[src/rtl/lockout_controller.sv]
// Keypad lockout controller: opens the door on a correct attempt, locks the keypad
// or raises the alarm on repeated wrong attempts, and forces the door open on fire.
module lockout_controller #(
   parameter int unsigned LOCK_THRESH   = 3,
   parameter int unsigned ALARM_THRESH  = 5,
   parameter int unsigned LOCK_CYCLES   = 16,
   parameter int unsigned UNLOCK_CYCLES = 8
) (
   input  logic       clk,
   input  logic       rst,
   input  logic [2:0] count,
   input  logic       attempt_valid,
   input  logic       O,
   input  logic       fireAlarm,
   input  logic       disarm,
   output logic       door_unlock,
   output logic       locked_out,
   output logic       alarm,
   output logic       O2,
   output logic [2:0] state
);

   typedef enum logic [2:0] {
      IDLE    = 3'd0,
      UNLOCK  = 3'd1,
      LOCKOUT = 3'd2,
      ALARM   = 3'd3,
      FIRE    = 3'd4
   } state_t;

   localparam logic [7:0] LOCK_LD   = LOCK_CYCLES[7:0];
   localparam logic [7:0] UNLOCK_LD = UNLOCK_CYCLES[7:0];

   state_t     state_q, state_d;
   logic [7:0] timer_q, timer_d;
   logic       door_q, door_d;
   logic       lock_q, lock_d;
   logic       alarm_q, alarm_d;
   logic       o2_q, o2_d;
   logic [31:0] count_ext;

   assign count_ext = {29'd0, count};

   always_comb begin
      state_d = state_q;
      timer_d = (timer_q != 8'd0) ? timer_q - 8'd1 : 8'd0;
      o2_d    = 1'b0;
      if (fireAlarm) begin
         state_d = FIRE;
         timer_d = 8'd0;
      end else begin
         unique case (state_q)
            IDLE: begin
               timer_d = 8'd0;
               if (attempt_valid) begin
                  if (O) begin
                     state_d = UNLOCK;
                     timer_d = UNLOCK_LD;
                  end else if (count_ext >= ALARM_THRESH) begin
                     state_d = ALARM;
                  end else if (count_ext >= LOCK_THRESH) begin
                     state_d = LOCKOUT;
                     timer_d = LOCK_LD;
                  end
               end
            end
            UNLOCK, LOCKOUT: begin
               // Timer value 1 marks the last cycle of the timed window.
               if (timer_q <= 8'd1) begin
                  state_d = IDLE;
                  timer_d = 8'd0;
               end
            end
            ALARM: begin
               if (disarm) begin
                  state_d = IDLE;
                  o2_d    = 1'b1;
               end
            end
            FIRE: begin
               state_d = IDLE;
               timer_d = 8'd0;
            end
            default: begin
               state_d = IDLE;
               timer_d = 8'd0;
            end
         endcase
      end
      door_d  = (state_d == UNLOCK) || (state_d == FIRE);
      lock_d  = (state_d == LOCKOUT) || (state_d == ALARM);
      alarm_d = (state_d == ALARM);
   end

   always_ff @(posedge clk) begin
      if (rst) begin
         state_q <= IDLE;
         timer_q <= 8'd0;
         door_q  <= 1'b0;
         lock_q  <= 1'b0;
         alarm_q <= 1'b0;
         o2_q    <= 1'b0;
      end else begin
         state_q <= state_d;
         timer_q <= timer_d;
         door_q  <= door_d;
         lock_q  <= lock_d;
         alarm_q <= alarm_d;
         o2_q    <= o2_d;
      end
   end

   assign door_unlock = door_q;
   assign locked_out  = lock_q;
   assign alarm       = alarm_q;
   assign O2          = o2_q;
   assign state       = state_q;

endmodule

[config.mk]
export PLATFORM = asap7
export DESIGN_NAME = lockout_controller
export DESIGN_NICKNAME = d
export VERILOG_FILES = /design/src/rtl/lockout_controller.sv
export SDC_FILE = /design/constraint.sdc
export NUM_CORES = 1
export LEC_CHECK = 0
export ABC_CLOCK_PERIOD_IN_PS = 220
export BUFFER_PORTS_ARGS = -buffer_cell BUFx2_ASAP7_75t_R
export CORE_MARGIN = 1.5
export CORE_UTILIZATION = 52
export CORNER = BC
export CTS_BUF_LIST = BUFx4_ASAP7_75t_R BUFx8_ASAP7_75t_R BUFx16f_ASAP7_75t_R
export CTS_CLUSTER_DIAMETER = 40
export DETAILED_ROUTE_END_ITERATION = 10
export HOLD_SLACK_MARGIN = 2.0
export PLACE_DENSITY = 0.89
export SYNTH_ARGS = -nofsm -noshare
export SYNTH_HDL_FRONTEND = slang
export SYNTH_SLANG_ARGS = --single-unit
[constraint.sdc]
# times in ps, capacitances in fF
create_clock -name clk -period 220 [get_ports clk]
set_clock_uncertainty 10 [all_clocks]
set_input_delay 44 -clock clk [delete_from_list [all_inputs] [get_ports clk]]
set_output_delay 44 -clock clk [all_outputs]
set_load 1 [all_outputs]
[asap7_excerpts/config.mk]
# Some lines of asap7/config.mk
# The design's config.mk overrides what is set with ?=.
export DONT_USE_CELLS          = *x1p*_ASAP7* *xp*_ASAP7*
export DONT_USE_CELLS          += SDF* ICG*
export IO_PLACER_H             ?= M4
export IO_PLACER_V             ?= M5
export MIN_ROUTING_LAYER       ?= M2
export MIN_CLK_ROUTING_LAYER   ?= M4
export MAX_ROUTING_LAYER       ?= M7
[asap7_excerpts/tech.lef]
# Some lines of asap7/lef/asap7_tech_1x_201209.lef
LAYER M1
  TYPE ROUTING ;
  DIRECTION VERTICAL ;
  PITCH 0.036 ;
  WIDTH 0.018 ;
END M1
LAYER M2
  TYPE ROUTING ;
  DIRECTION HORIZONTAL ;
  WIDTH 0.018 ;
  PITCH 0.045 0.036 ;
END M2
LAYER M3
  TYPE ROUTING ;
  DIRECTION VERTICAL ;
  PITCH 0.036 ;
  WIDTH 0.018 ;
END M3
LAYER M4
  TYPE ROUTING ;
  DIRECTION HORIZONTAL ;
  PITCH 0.048 ;
  WIDTH 0.024 ;
END M4
LAYER M5
  TYPE ROUTING ;
  DIRECTION VERTICAL ;
  PITCH 0.048 ;
  WIDTH 0.024 ;
END M5
LAYER M6
  TYPE ROUTING ;
  DIRECTION HORIZONTAL ;
  PITCH 0.064 ;
  WIDTH 0.032 ;
END M6
LAYER M7
  TYPE ROUTING ;
  DIRECTION VERTICAL ;
  PITCH 0.064 ;
  WIDTH 0.032 ;
  TYPE ROUTING ;
  DIRECTION VERTICAL ;
END M7
# Some lines of asap7/lef/asap7sc7p5t_28_R_1x_220121a.lef
SITE asap7sc7p5t
  CLASS CORE ;
  SIZE 0.054 BY 0.270 ;
END asap7sc7p5t
[asap7_excerpts/setRC.tcl]
# Some lines of asap7/setRC.tcl
# Resistance in kohm and capacitance in fF, per um of wire. Final timing uses extracted values instead.
set_layer_rc -layer M2 -resistance 4.62311E-02 -capacitance 1.84542E-01
set_layer_rc -layer M3 -resistance 3.63251E-02 -capacitance 1.53955E-01
set_layer_rc -layer M4 -resistance 2.03083E-02 -capacitance 1.89434E-01
set_layer_rc -layer M5 -resistance 1.93005E-02 -capacitance 1.71593E-01
set_layer_rc -layer M6 -resistance 1.18619E-02 -capacitance 1.76146E-01
set_layer_rc -layer M7 -resistance 1.25311E-02 -capacitance 1.47030E-01
set_wire_rc -signal -resistance 3.23151E-02 -capacitance 1.73323E-01
set_wire_rc -clock -resistance 5.13971E-02 -capacitance 1.44549E-01
[asap7_excerpts/cells.lib]
/* Parts of the Liberty data used for synthesis and timing (excerpt, values as in the source).
   Cells: for some kinds of gate, the type with the most instances after synthesis of the first run.
   Some cells of the worst setup path after synthesis of the first run are included. Delay tables
   are given for some arcs of that path. All files have the units and conditions of the first. Other
   cells, attributes and tables are omitted. */
/* asap7/lib/NLDM/asap7sc7p5t_INVBUF_RVT_FF_nldm_220122.lib.gz */
library (asap7sc7p5t_INVBUF_RVT_FF_nldm_211120) {
  delay_model : table_lookup;
  capacitive_load_unit (1,ff);
  leakage_power_unit : "1pW";
  time_unit : "1ps";
  voltage_unit : "1V";
  nom_temperature : 0;
  nom_voltage : 0.77;
  operating_conditions (PVT_0P77V_0C) {
    process : 1;
    temperature : 0;
    voltage : 0.77;
  }
  cell (INVx1_ASAP7_75t_R) {
    area : 0.04374;
    leakage_power () {
      value : 32.6162;
    }
    pin (Y) {
      direction : output;
      function : "!A";
    }
    pin (A) {
      direction : input;
      capacitance : 0.683716;
    }
  }
}
/* asap7/lib/NLDM/asap7sc7p5t_SIMPLE_RVT_FF_nldm_211120.lib.gz */
library (asap7sc7p5t_SIMPLE_RVT_FF_nldm_250407) {
  lu_table_template (delay_template_7x7) {
    variable_1 : input_net_transition;
    variable_2 : total_output_net_capacitance;
  }
  cell (AND2x2_ASAP7_75t_R) {
    area : 0.08748;
    cell_leakage_power : 91.3895;
    leakage_power () {
      value : 91.3895;
    }
    pin (Y) {
      direction : output;
      function : "(A * B)";
      timing () {
        related_pin : "B";
        timing_sense : positive_unate;
        timing_type : combinational;
        cell_rise (delay_template_7x7) {
          index_1 ("5, 10, 20, 40, 80, 160, 320");
          index_2 ("1.44, 2.88, 5.76, 11.52, 23.04, 46.08, 92.16");
          values ( \
            "14.5526, 17.064, 21.3821, 29.3052, 44.6323, 75.0805, 135.871", \
            "16.0074, 18.5079, 22.8394, 30.7643, 46.0984, 76.553, 137.348", \
            "18.674, 21.1732, 25.5252, 33.439, 48.7714, 79.2408, 140.036", \
            "22.2, 24.7497, 29.1523, 37.1895, 52.5519, 83.0027, 143.811", \
            "26.787, 29.3834, 33.8191, 41.8233, 57.2419, 87.7866, 148.593", \
            "32.2677, 35.0826, 39.6322, 47.6557, 62.9111, 93.4601, 154.605", \
            "38.3376, 41.5458, 46.4652, 54.6509, 69.957, 100.328, 161.188" \
          );
        }
      }
    }
    pin (A) {
      direction : input;
      capacitance : 0.565527;
    }
    pin (B) {
      direction : input;
      capacitance : 0.577011;
    }
  }
  cell (XNOR2x2_ASAP7_75t_R) {
    area : 0.16038;
    pin (Y) {
      direction : output;
      function : "(A * B) + (!A * !B)";
      timing () {
        related_pin : "B";
        timing_sense : non_unate;
        timing_type : combinational;
        cell_rise (delay_template_7x7) {
          index_1 ("5, 10, 20, 40, 80, 160, 320");
          index_2 ("1.44, 2.88, 5.76, 11.52, 23.04, 46.08, 92.16");
          values ( \
            "20.2804, 22.5535, 26.6155, 34.3538, 49.5949, 79.9903, 140.713", \
            "21.748, 24.0141, 28.081, 35.8203, 51.0566, 81.4498, 142.173", \
            "24.3823, 26.647, 30.717, 38.4573, 53.7024, 84.1071, 144.818", \
            "27.984, 30.251, 34.3231, 42.0639, 57.2969, 87.6904, 148.423", \
            "33.1852, 35.4639, 39.5367, 47.2814, 62.5536, 92.9038, 153.617", \
            "40.6356, 42.9341, 47.0218, 54.7773, 70.0252, 100.459, 161.107", \
            "51.6216, 53.9281, 58.0407, 65.8239, 81.1063, 111.496, 172.279" \
          );
        }
      }
    }
    pin (A) {
      direction : input;
      capacitance : 1.08224;
    }
    pin (B) {
      direction : input;
      capacitance : 1.01434;
    }
  }
}
/* asap7/lib/NLDM/asap7sc7p5t_SEQ_RVT_FF_nldm_220123.lib */
library (asap7sc7p5t_SEQ_RVT_FF_nldm_220123) {
  lu_table_template (delay_template_7x7) {
    variable_1 : input_net_transition;
    variable_2 : total_output_net_capacitance;
  }
  cell (DFFHQNx1_ASAP7_75t_R) {
    area : 0.2916;
    leakage_power () {
      value : 150.698;
    }
    pin (QN) {
      direction : output;
      function : "IQN";
      timing () {
        related_pin : "CLK";
        timing_sense : non_unate;
        timing_type : rising_edge;
        cell_rise (delay_template_7x7) {
          index_1 ("5, 10, 20, 40, 80, 160, 320");
          index_2 ("0.72, 1.44, 2.88, 5.76, 11.52, 23.04, 46.08");
          values ( \
            "33.7549, 37.0862, 42.5329, 51.6495, 67.6078, 98.0141, 158.312", \
            "35.3278, 38.6193, 44.0722, 53.2093, 69.1807, 99.5755, 159.863", \
            "37.8917, 41.225, 46.6707, 55.7888, 71.7458, 102.15, 162.447", \
            "41.5975, 44.9369, 50.3807, 59.4977, 75.4545, 105.863, 166.15", \
            "46.4214, 49.7606, 55.2055, 64.3239, 80.2705, 110.691, 170.977", \
            "52.6827, 56.0193, 61.4665, 70.5944, 86.5556, 116.977, 177.287", \
            "60.1412, 63.481, 68.9239, 78.0464, 94.0076, 124.42, 184.711" \
          );
        }
      }
    }
    pin (CLK) {
      direction : input;
      capacitance : 0.52201;
    }
    pin (D) {
      direction : input;
      capacitance : 0.62135;
    }
    ff (IQN,IQNN) {
      clocked_on : "CLK";
      next_state : "!D";
    }
  }
}
The excerpt's cells in the synthesized netlist of the first run:

Instances and area
* DFFHQNx1: number 14, total area 4.082 um2
* INVx1: number 9, total area 0.394 um2
* AND2x2: number 8, total area 0.700 um2
* XNOR2x2: number 4, total area 0.642 um2
* other types (22): number 44, total area 5.147 um2
* total: number 79, total area 10.964 um2

Slew, load and delay along the worst setup path after synthesis of the first run:

Ideal clock, no wire load.

* path type: reg-to-reg
* clock arrival at the launching flip-flop: 0.0 ps

Arcs
* DFFHQNx1: pins CLK to QN, transitions rise to rise, input slew 0.0 ps, fanout 6, output load 5.13 fF, cell delay 48.1 ps
* AND4x1: pins A to Y, transitions rise to rise, input slew 38.5 ps, fanout 3, output load 2.75 fF, cell delay 33.7 ps
* AND3x1: pins C to Y, transitions rise to rise, input slew 22.8 ps, fanout 3, output load 2.64 fF, cell delay 25.6 ps
* XNOR2x2: pins B to Y, transitions rise to rise, input slew 20.5 ps, fanout 1, output load 0.58 fF, cell delay 23.1 ps
* AND2x2: pins B to Y, transitions rise to rise, input slew 6.6 ps, fanout 1, output load 0.62 fF, cell delay 13.6 ps

* arrival time: 144.1 ps
* data required time: 195.0 ps
* setup slack: 50.8 ps

==> results of run 1 <==
[area by class of cell]
class,instances,share of cell area
clock buffers,4,0.0367
inverters,10,0.0345
multi-input cells,52,0.463
flip-flops and latches,14,0.311
well taps,32,0.0712
repair buffers,15,0.0834
[how the worst min path moves through the flow]
stage | startpoint | endpoint | cells past startpoint
after CTS | disarm | O2$_SDFF_PP0_ | 2
after floorplan | timer_q[7]$_SDFF_PP0_ | timer_q[7]$_SDFF_PP0_ | 2
final | disarm | O2$_SDFF_PP0_ | 2
after global routing | disarm | O2$_SDFF_PP0_ | 2
after global placement | timer_q[7]$_SDFF_PP0_ | timer_q[7]$_SDFF_PP0_ | 2
after detailed placement | timer_q[7]$_SDFF_PP0_ | timer_q[7]$_SDFF_PP0_ | 2
[registers in the layout, summed over array words and instances (netlist names)]
name / cells
alarm: 1
O2: 1
door_unlock: 1
locked_out: 1
state: 2
timer_q: 8
[stage by stage]
step	hold slack [ps]	setup slack (ps)	area [um^2]
detailed placement	33.6	46.8	12.6
finish	10.5	30.5	13.1
CTS	9.78	30.2	13.1
floorplan	31.6	50.8	11.0
global route	10.0	25.8	13.1
global placement	33.9	48.8	12.6
[layout by cell type (no fill, tap or decap), types with 2 or more instances in the layout]
cell,synthesis,final
AND4x1,2,2
NOR2x1,3,3
OA31x2,2,2
INVx1,9,9
AND3x1,5,5
AOI211x1,3,3
BUFx2,1,15
AO32x1,3,3
OR3x1,5,5
AOI21x1,3,3
XNOR2x2,4,4
AND2x2,8,8
OA21x2,3,3
BUFx4,0,3
OR2x2,2,2
DFFHQNx1,14,14
[worst max-delay path, cell delays in order (launching register included)]
cell and delay [ps]:
DFFHQNx1 58, INVx1 21, BUFx2 18
[power breakdown]
group	total, uW	internal [uW]	switching, uW
Clock	85.6	52.9	32.7
Combinational	22.7	12.4	10.3
Sequential	100	97.6	2.56
[metal layers]
metal | vias up | global-route usage
M1 | 305 | -
M5 | 0 | 0.0159
M6 | 0 | 0
M3 | 30 | 0.0838
M2 | 397 | 0.0828
M7 | - | 0
M4 | 5 | 0.0256
[cell families (layout without fill, tap and decap cells)]
| family | count (synthesis) | in the layout | share of synthesized area |
|---|---|---|---|
| AOI/OAI and AO/OA | 16 | 16 | 0.198 |
| xor gates and xnor gates | 4 | 4 | 0.0585 |
| adders and majority gates | 1 | 1 | 0.0120 |
| DFF | 14 | 14 | 0.372 |
| and+or+nand+nor | 31 | 31 | 0.285 |
| buffers and inverters | 13 | 29 | 0.0745 |
==> results.md, run 1 <==
- Status: finished clean
- Setup bufs post-CTS: 0
- Vias in the first global route: 727
- Area growth syn-to-layout: 19.5%
- Relative slew margins: 0.822
- Count of final setup violators: 0
- Area of the mapped netlist: 11.0 um^2
- Peak Freq: 5280 MHz
- Reg-to-Reg End: timer_q[6]$_SDFF_PP0_
- Fill cells: 108
- Max FO, Critical Path: 8
- Endpoint class of the critical path: output port
- Post-synthesis register bit count: 14
- Synth Flop Type: DFFHQNx1
- CTS tree: done
- Final total power: 209 uW
- First-pass GRT wire length: 312 um
- Startpoint Class: flip-flop
- Post-CTS sizing: 0
- Tmin final: 190 ps
- Mapped Nets: 88
- Warnings from Yosys: 1
- Post-synth top area share: 0.372
- M4 routed WL: about 15 um
- Die W: around 7.6 um
- Avg WL per Cell: 1.43 um
- Clock-pin slew on the worst setup and hold paths: 14 ps
- R2R Path Start: timer_q[0]$_SDFF_PP0_
- Gr usage total: 0.0424
- Root Driver: BUFx4
- Worst Path Required: 166 ps
- Asr flop ratio synth: 0
- Vias per Instance: 5.80
- Fin cells: ~130
- Drt initial violations: 26
- Largest net degree at the start of global routing: 9
- DRT M2 WL: 76 um
- Area contributors post-synth: DFFHQNx1 37%, AND2x2 6.4%, XNOR2x2 5.9%
- Clock sink total: 14
- DR WL M3: 85 um
- Leading area contributor after synthesis: DFFHQNx1
- Critical path data arrival time: 136 ps
- Total Wirelength: 182 um
- Placed Cells: 123
- Synth unique cells: 26
- Die area: 57.6 um^2
- Fin crit share: 0.861
- Worst Hold Class: input pin to flip-flop
- Nets: ~110
- R2R cell count: 4
- Fin util: 0.669
- Post-Route Setup TNS: 0 ps
- Antenna diodes: 0
- Share of cells above drive strength 1: 0.474
- CTS Buf Count: 3
- Worst VDD drop: 7.59 mV
- Fin. Hold Viols: 0
- Multi-input combinational cell area: 6.07 um^2
- Clock Latency Late Sink: about 37 ps
- Count leader, synth: DFFHQNx1
- Fin. max-slew vios: 0
- Crit Path Class: flip-flop to output port
- Maximum level of the CTS H-tree: 1
- P_leak: around 0.0081 uW
- R2r setup slk: ~52 ps
- Clk buf depth: 2
- Seq/Total Area, Yosys: 0.372
- Total grt overflow: 0
- DR vias: 737
- HPWL after DPL: 143 um
- DRC errors left: 0
- Register Area: 4.08 um^2
- Placement Rows: 16
- Most frequent cells after synthesis: 14 x DFFHQNx1, 9 x INVx1, 8 x AND2x2
- CTS Hold Bufs: 0
- Initial Utilization: 0.560
- Core Area: 19.6 um^2
- Max_cap viols: 0
- IO Count: 16
- Pwr/cell area: 15900 mW/mm^2
- Max Used Layer: M5
- Cells after synthesis: a little under 80
- Worst Setup EP: state[1]
- Post-Syn Area per Cell: 0.139 um^2
- Post-DRT Antenna Nets: 0
- RSZ-0062 raised after global routing: false
- Slew @ Worst Pin: 56.9 ps
- Routability cong.: 0.463
- TritonRoute pass-1 iters: 2
- Die Span Y: about 7.6 um
- # port buffers: 15
- CP startpoint: locked_out$_SDFF_PP0_
No activity file was read; power rests on OpenSTA's default activity.
==> run 2: changes to the inputs <==
--- a/config.mk
+++ b/config.mk
@@ -6,4 +6,5 @@
 export NUM_CORES = 1
 export LEC_CHECK = 0
+export ABC_AREA = 1
 export ABC_CLOCK_PERIOD_IN_PS = 220
 export BUFFER_PORTS_ARGS = -buffer_cell BUFx2_ASAP7_75t_R
@@ -15,5 +16,5 @@
 export DETAILED_ROUTE_END_ITERATION = 10
 export HOLD_SLACK_MARGIN = 2.0
-export PLACE_DENSITY = 0.89
+export PLACE_DENSITY = 0.88
 export SYNTH_ARGS = -nofsm -noshare
 export SYNTH_HDL_FRONTEND = slang
==> constraint.sdc (replaced) <==
# times in ps, capacitances in fF
create_clock -name clk -period 220 [get_ports clk]
set_clock_uncertainty 10 [all_clocks]
set_input_delay 22 -clock clk [delete_from_list [all_inputs] [get_ports clk]]
set_output_delay 22 -clock clk [all_outputs]
set_load 1 [all_outputs]
==> run 2 against run 1 <==
Net effect:
- register-to-register slack worse by 7 ps
- via count is 12% higher
- worst setup slack better by 15 ps
- non-clock buffer count is 6 higher
- sequential share of layout area is 4.2 points lower
- sequential power hardly changed
- combinational power is 34% higher
- cell count is 23% higher
- routed wire length is 6.6% higher
- hold slack worse by 2.3 ps
- synthesized area is 15% higher
- largest cell class unchanged
==> results.md, run 2 <==
- Synth unique cells: 25 (-3.8%)
- R2r setup slk: 45 ps (-7 ps)
- Worst VDD drop: 5.67 mV (-25%)
- Count leader, synth: INVx1
- Clock Latency Late Sink: 36 ps (about the same)
- Placement Rows: 17 (+1)
- DR WL M3: 98 um (+15%)
- Fin crit share: 0.795 (-0.0660)
- Max FO, Critical Path: 8 (unchanged)
- Die Span Y: 7.93 um (+4.5%)
- Root Driver: BUFx4
- Seq/Total Area, Yosys: 0.323 (-0.0494)
- Asr flop ratio synth: 0 (unchanged)
- Cell area after placement: 14.4 um^2 (+14%)
- Gr usage total: 0.0460 (+0.00358)
- Slew @ Worst Pin: 61.4 ps (+4.53 ps)
- Fill cells: 128 (+19%)
- Clock-pin slew on the worst setup and hold paths: 13 ps (about the same)
- Warnings from Yosys: 1 (unchanged)
- R2R cell count: 5 (+1)
- Clock sink total: 14 (unchanged)
- Worst Hold Class: input pin to flip-flop
- Endpoint class of the critical path: flip-flop
- Largest net degree at the start of global routing: 9 (unchanged)
- CP max stage delay: 60 ps (+2 ps)
- HPWL after DPL: 167 um (+17%)
- Area contributors post-synth: DFFHQNx1 32%, OAI21x1 9.2%, AOI21x1 8.3%
- Tmin final: 175 ps (-14.5 ps)
- Avg WL per Cell: 1.24 um (-13%)
- M4 routed WL: 15 um (unchanged)
- Count of final setup violators: 0 (unchanged)
- WHS Endpoint: timer_q[3]$_SDFF_PP0_
- Share of cells above drive strength 1: 0.393 (-0.0802)
- Vias per Instance: 5.31 (-8.5%)
- Maximum level of the CTS H-tree: 1 (unchanged)
- Fin Hold WS: 8.22 ps (-2.32 ps)
- CTS tree: done
- Post-synthesis register bit count: 14 (unchanged)
- Die W: 7.93 um (+4.5%)
- RSZ-0062 raised after global routing: false
- Status: finished clean
- Routability cong.: 0.499 (+7.7%)
- Pwr/cell area: 12700 mW/mm^2 (-20%)
- Relative slew margins: 0.808 (-0.0142)
- Clk buf depth: 2 (unchanged)
- Leading area contributor after synthesis: DFFHQNx1
- Post-synth top area share: 0.323 (-0.0494)
- Top reg by flops: timer_q
- Most frequent cells in the layout: 21 x BUFx2, 16 x INVx1, 14 x DFFHQNx1
- Mapped Nets: 110 (+25%)
- DRC errors left: 0 (unchanged)
- Hold wc startpoint: O
- P_leak: 0.00904 uW (+12%)
- Startpoint Class: flip-flop
- Slowest cell on crit path: DFFHQNx1
- Post-route cell area: 15.1 um^2 (+15%)
- Crit path buf inv count: 0 (-2)
- Max FFs per register: 8 (unchanged)
- DR vias: 828 (+12%)
- Nets: 133 (+27%)
- Total grt overflow: 0 (unchanged)
- First-pass GRT wire length: 368 um (+18%)
- R2R Path Start: state[0]$_SDFF_PP0_
- CTS Buf Count: 3 (unchanged)
- Fin. max-slew vios: 0 (unchanged)
- Crit-path cells: AND2x4 -> NOR2x2 -> OAI21x1 -> AOI21x1 -> AND3x2
- Vias in the first global route: 887 (+22%)
- DRT M2 WL: 72 um (-5.3%)
- Top delay family on crit path: simple AND/OR/NAND/NOR gates
- # port buffers: 15 (unchanged)
- Synth Flop Type: DFFHQNx1
- Post-DRT Antenna Nets: 0 (unchanged)
- Crit Path Class: flip-flop to flip-flop
- Post-Syn Area per Cell: 0.125 um^2 (-9.8%)
- Post-Route Setup TNS: 0 ps (unchanged)
- Worst Path Required: 239 ps (+73 ps)
- Drt initial violations: 20 (-23%)
- Setup bufs post-CTS: 0 (unchanged)
- TritonRoute pass-1 iters: 2 (unchanged)
- Max_cap viols: 0 (unchanged)
- Core Area: 22.6 um^2 (+15%)
- Antenna diodes: 0 (unchanged)
- Cells after synthesis: 101 (+28%)
- Reg-to-Reg End: timer_q[2]$_SDFF_PP0_
- Area growth syn-to-layout: 19.7%
- Most common cell after layout, fill and taps aside: BUFx2
- Total Wirelength: 194 um (+6.6%)
- Die area: 62.9 um^2 (+9.1%)
- Max Used Layer: M5
- Hold path cells: 4 (+2)
- Initial Utilization: 0.560 (+0.000950)
- Fin. Hold Viols: 0 (unchanged)
- Peak Freq: 5720 MHz (+8.3%)
- Area of the mapped netlist: 12.6 um^2 (+15%)
- IO Count: 16 (unchanged)
- Most frequent cells after synthesis: 16 x INVx1, 14 x DFFHQNx1, 10 x NOR2x1, 10 x OAI21x1, 9 x AOI21x1
- Critical path data arrival time: 194 ps (+59 ps)
## run 2: changes by cell type after synthesis, moves of 3 or more
cell,change
NAND2x2,+4
OAI21x1,+10
OR3x1,-5
NOR2x1,+7
AND2x2,-4
AO32x1,-3
NAND2x1,+5
NOR2x2,+3
INVx1,+7
AOI21x1,+6
## run 2: kinds of logic after synthesis
family | share of synthesized area
simple gates | 0.319
compound gates | 0.221
buf+inv | 0.0980
flops | 0.323
xor+xnor | 0.0381
## run 2: worst max-delay path by stage
stage,from,to,slack (ps),cells after the start
after floorplan,timer_q[2]$_SDFF_PP0_,timer_q[6]$_SDFF_PP0_,54,6
after global placement,state[0]$_SDFF_PP0_,timer_q[2]$_SDFF_PP0_,46,5
after detailed placement,state[0]$_SDFF_PP0_,timer_q[2]$_SDFF_PP0_,41,5
after CTS,state[0]$_SDFF_PP0_,timer_q[2]$_SDFF_PP0_,45,5
after global routing,state[0]$_SDFF_PP0_,timer_q[3]$_SDFF_PP0_,38,6
final,state[0]$_SDFF_PP0_,timer_q[2]$_SDFF_PP0_,45,5
## run 2: tightest hold or removal path: stages
cell and delay (ps):
BUFx2 11, AND2x2 15, NAND2x1 10, AOI21x1 8
## run 2: timing repair
action	CTS	global route
hold buffers	6	0
gates resized for setup	0	0
hold endpoints to repair	6	0
## run 2: power breakdown
part           switching (uW)  total (uW)  internal (uW)
clock network            29.0        61.8           32.7
registers                2.45         100           97.8
logic                    17.0        30.4           13.4
total                    48.5         192            144
## run 2: through the flow
step,instances,utilization,total power [uW],worst slack [ps]
5_1_grt,156,0.671,196,37.9
4_1_cts,156,0.671,192,45.5
3_5_place_dp,147,0.638,131,41.1
2_1_floorplan,101,-,124,54.5
3_3_place_gp,147,0.638,131,45.9
6_report,156,0.671,192,45.0
## run 2: area by class of cell
type | instances | area, um^2 | share of cell area
Sequential cell | 14 | 4.08 | 0.270
Clock buffer | 3 | 0.306 | 0.0202
Multi-Input combinational cell | 65 | 7.32 | 0.484
Inverter | 19 | 0.904 | 0.0597
Timing Repair Buffer | 21 | 1.53 | 0.101
Tap cell | 34 | 0.991 | 0.0655
## run 2: per-layer routing
metal,GRT usage,vias to the layer above
M3,0.0942,37
M1,-,359
M2,0.0921,422
M7,0,-
M6,0,0
M4,0.0150,10
M5,0.0222,0
==> run 3: changes to the inputs <==
ABC_AREA = 0   (was 1)
ABC_CLOCK_PERIOD_IN_PS = 150   (was 220)
CORE_UTILIZATION = 48   (was 52)
PLACE_DENSITY = 0.86   (was 0.88)
clock period = 150 ps   (was 220 ps; I/O delays follow)
==> run 3 against run 2 <==
Net effect:
- the run now ends with negative setup slack unresolved
- combinational power up 62%
- clock power grew 110%
- worst setup slack got worse by 51 ps
- fmax grew 12%
- die area down 3.8%
- sequential power is 45% higher
- critical path depth shrank 1
- first-iteration DRC count down 15%
- critical path type unchanged
- cell area is 5.2% higher
- largest cell class unchanged
==> results.md, run 3 (synthesis results as in run 1) <==
- Largest net degree at the start of global routing: 9 (unchanged)
- CTS Buf Count: 3 (unchanged)
- RSZ-0062 raised after global routing: true
- Die Span Y: 7.78 um (-1.9%)
- Crit Path Class: flip-flop to flip-flop
- Avg WL per Cell: 1.43 um (+15%)
- Worst Hold Class: input pin to flip-flop
- Drt initial violations: 17 (-15%)
- Hold path cells: 4 (unchanged)
- Worst VDD drop: 8.39 mV (+48%)
- Top reg by flops: timer_q
- HPWL after DPL: 172 um (+2.6%)
- Endpoint class of the critical path: flip-flop
- # port buffers: 15 (unchanged)
- Max FFs per register: 8 (unchanged)
- TritonRoute pass-1 iters: 2 (unchanged)
- Root Driver: BUFx4
- Gr usage total: 0.0507 (+0.00471)
- DRC errors left: 0 (unchanged)
- Fin crit share: 1.04 (+0.246)
- Peak Freq: 6400 MHz (+12%)
- Maximum level of the CTS H-tree: 1 (unchanged)
- Nets: 133 (unchanged)
- Vias per Instance: 5.32 (+0.20%)
- Relative slew margins: 0.894 (+0.0863)
- Hold wc startpoint: rst
- Fin util: 0.730 (+0.0590)
- Most frequent cells in the layout: 26 x BUFx2, 14 x BUFx3, 12 x DFFHQNx1
- Vias in the first global route: 907 (+2.3%)
- R2R Path Start: state[0]$_SDFF_PP0_
- Critical path data arrival time: 175 ps (-19 ps)
- Fin. Hold Viols: 0 (unchanged)
- Tmin final: 156 ps (-18.8 ps)
- Die area: 60.5 um^2 (-3.8%)
- Total Wirelength: 224 um (+15%)
- CP startpoint: state[0]$_SDFF_PP0_
- Final total power: 321 uW (+67%)
- Clock-pin slew on the worst setup and hold paths: 14 ps (about the same)
- Slew @ Worst Pin: 33.8 ps (-27.6 ps)
- Clock Latency Late Sink: 37 ps (about the same)
- Initial Utilization: 0.503 (-0.0578)
- IO Count: 16 (unchanged)
- CTS tree: done
- Worst setup margin: -6.21 ps (-51.2 ps)
- Share of cells above drive strength 1: 0.650 (+0.257)
- Antenna diodes: 0 (unchanged)
- Most common cell after layout, fill and taps aside: BUFx2
- Post-DRT Antenna Nets: 0 (unchanged)
- Area growth syn-to-layout: 45.2%
- Placement Rows: 17 (unchanged)
- P_leak: 0.0117 uW (+29%)
- Core Area: 21.8 um^2 (-3.3%)
- Max FO, Critical Path: 7 (-1)
- R2R cell count: 4 (-1)
- Failing checks: negative setup slack
- Startpoint Class: flip-flop
- Total grt overflow: 0 (unchanged)
- Count of final setup violators: 10 (+10)
- Pwr/cell area: 20200 mW/mm^2 (+59%)
- Clock sink total: 14 (unchanged)
- Dpl ws: -9.71 ps (-50.8 ps)
- Status: complete, but fails checks
- Clk buf depth: 2 (unchanged)
- DR vias: 835 (+0.85%)
- Routability cong.: 0.473 (-5.2%)
- Fin. max-slew vios: 0 (unchanged)
- Max_cap viols: 0 (unchanged)
- Die W: 7.78 um (-1.9%)
- First-pass GRT wire length: 389 um (+5.7%)
- Worst Path Required: 169 ps (-70 ps)
run 3: changes by cell type in the layout (fill, tap and decap cells not counted), moves of 4 or more:
cell	change
BUFx2	+5
AOI21x1	-6
BUFx3	+14
INVx1	-8
OR3x1	+5
NAND2x1	-6
AND2x2	+4
NOR2x1	-8
OAI21x1	-10
run 3: where the power goes:
part	switching (uW)	total (uW)	internal, uW
clock network	49.0	127	77.6
registers	1.93	145	143
logic	20.6	49.1	28.5
total	71.6	321	249
run 3: critical path, stage by stage, from the launching register on:
cell	delay (ps)
DFFHQNx2	51
AND2x4	20
OR3x1	23
AOI21x1	20
AO32x1	22
run 3: final cells by class:
| type | count | area, um^2 |
|---|---|---|
| Sequential cell | 14 | 4.11 |
| Multi-Input combinational cell | 52 | 6.31 |
| Fill cell | 119 | 5.89 |
| Inverter | 10 | 0.467 |
| Timing Repair Buffer | 43 | 3.56 |
| Clock buffer | 4 | 0.481 |
| Tap cell | 34 | 0.991 |
run 3: metal layers:
metal	up-vias	wire length, um	GRT usage
M1	361	-	-
M3	30	119	0.114
M2	436	77	0.0879
M7	-	0	0
M5	0	5	0.0162
M4	8	22	0.0278
M6	0	0	0
run 3: path summary, 6_finish.rpt:
check / to / slack [ps]
setup / recovery: timer_q[3]$_SDFF_PP0_ / -6
hold / removal: alarm$_SDFF_PP0_ / 4
setup reg to reg: timer_q[3]$_SDFF_PP0_ / -6
hold reg to reg: timer_q[7]$_SDFF_PP0_ / 36
run 3: through the flow:
step | hold WS [ps] | TNS, ps | instance area (um^2) | std cells
global placement | 20.4 | -60.8 | 14.1 | 140
detailed placement | 20.8 | -66.1 | 14.1 | 140
global route | 4.89 | -76.0 | 15.9 | 157
finish | 4.17 | -32.6 | 15.9 | 157
CTS | 3.89 | -19.0 | 15.5 | 156
floorplan | 5.13 | -32.0 | 11.0 | 79
run 3: repair_timing:
action,CTS,global route
pin swaps,6,5
setup buffers,0,1
hold buffers,12,0
setup endpoints to repair,10,12
endpoints found under the hold margin,8,0
gates resized for setup,3,6
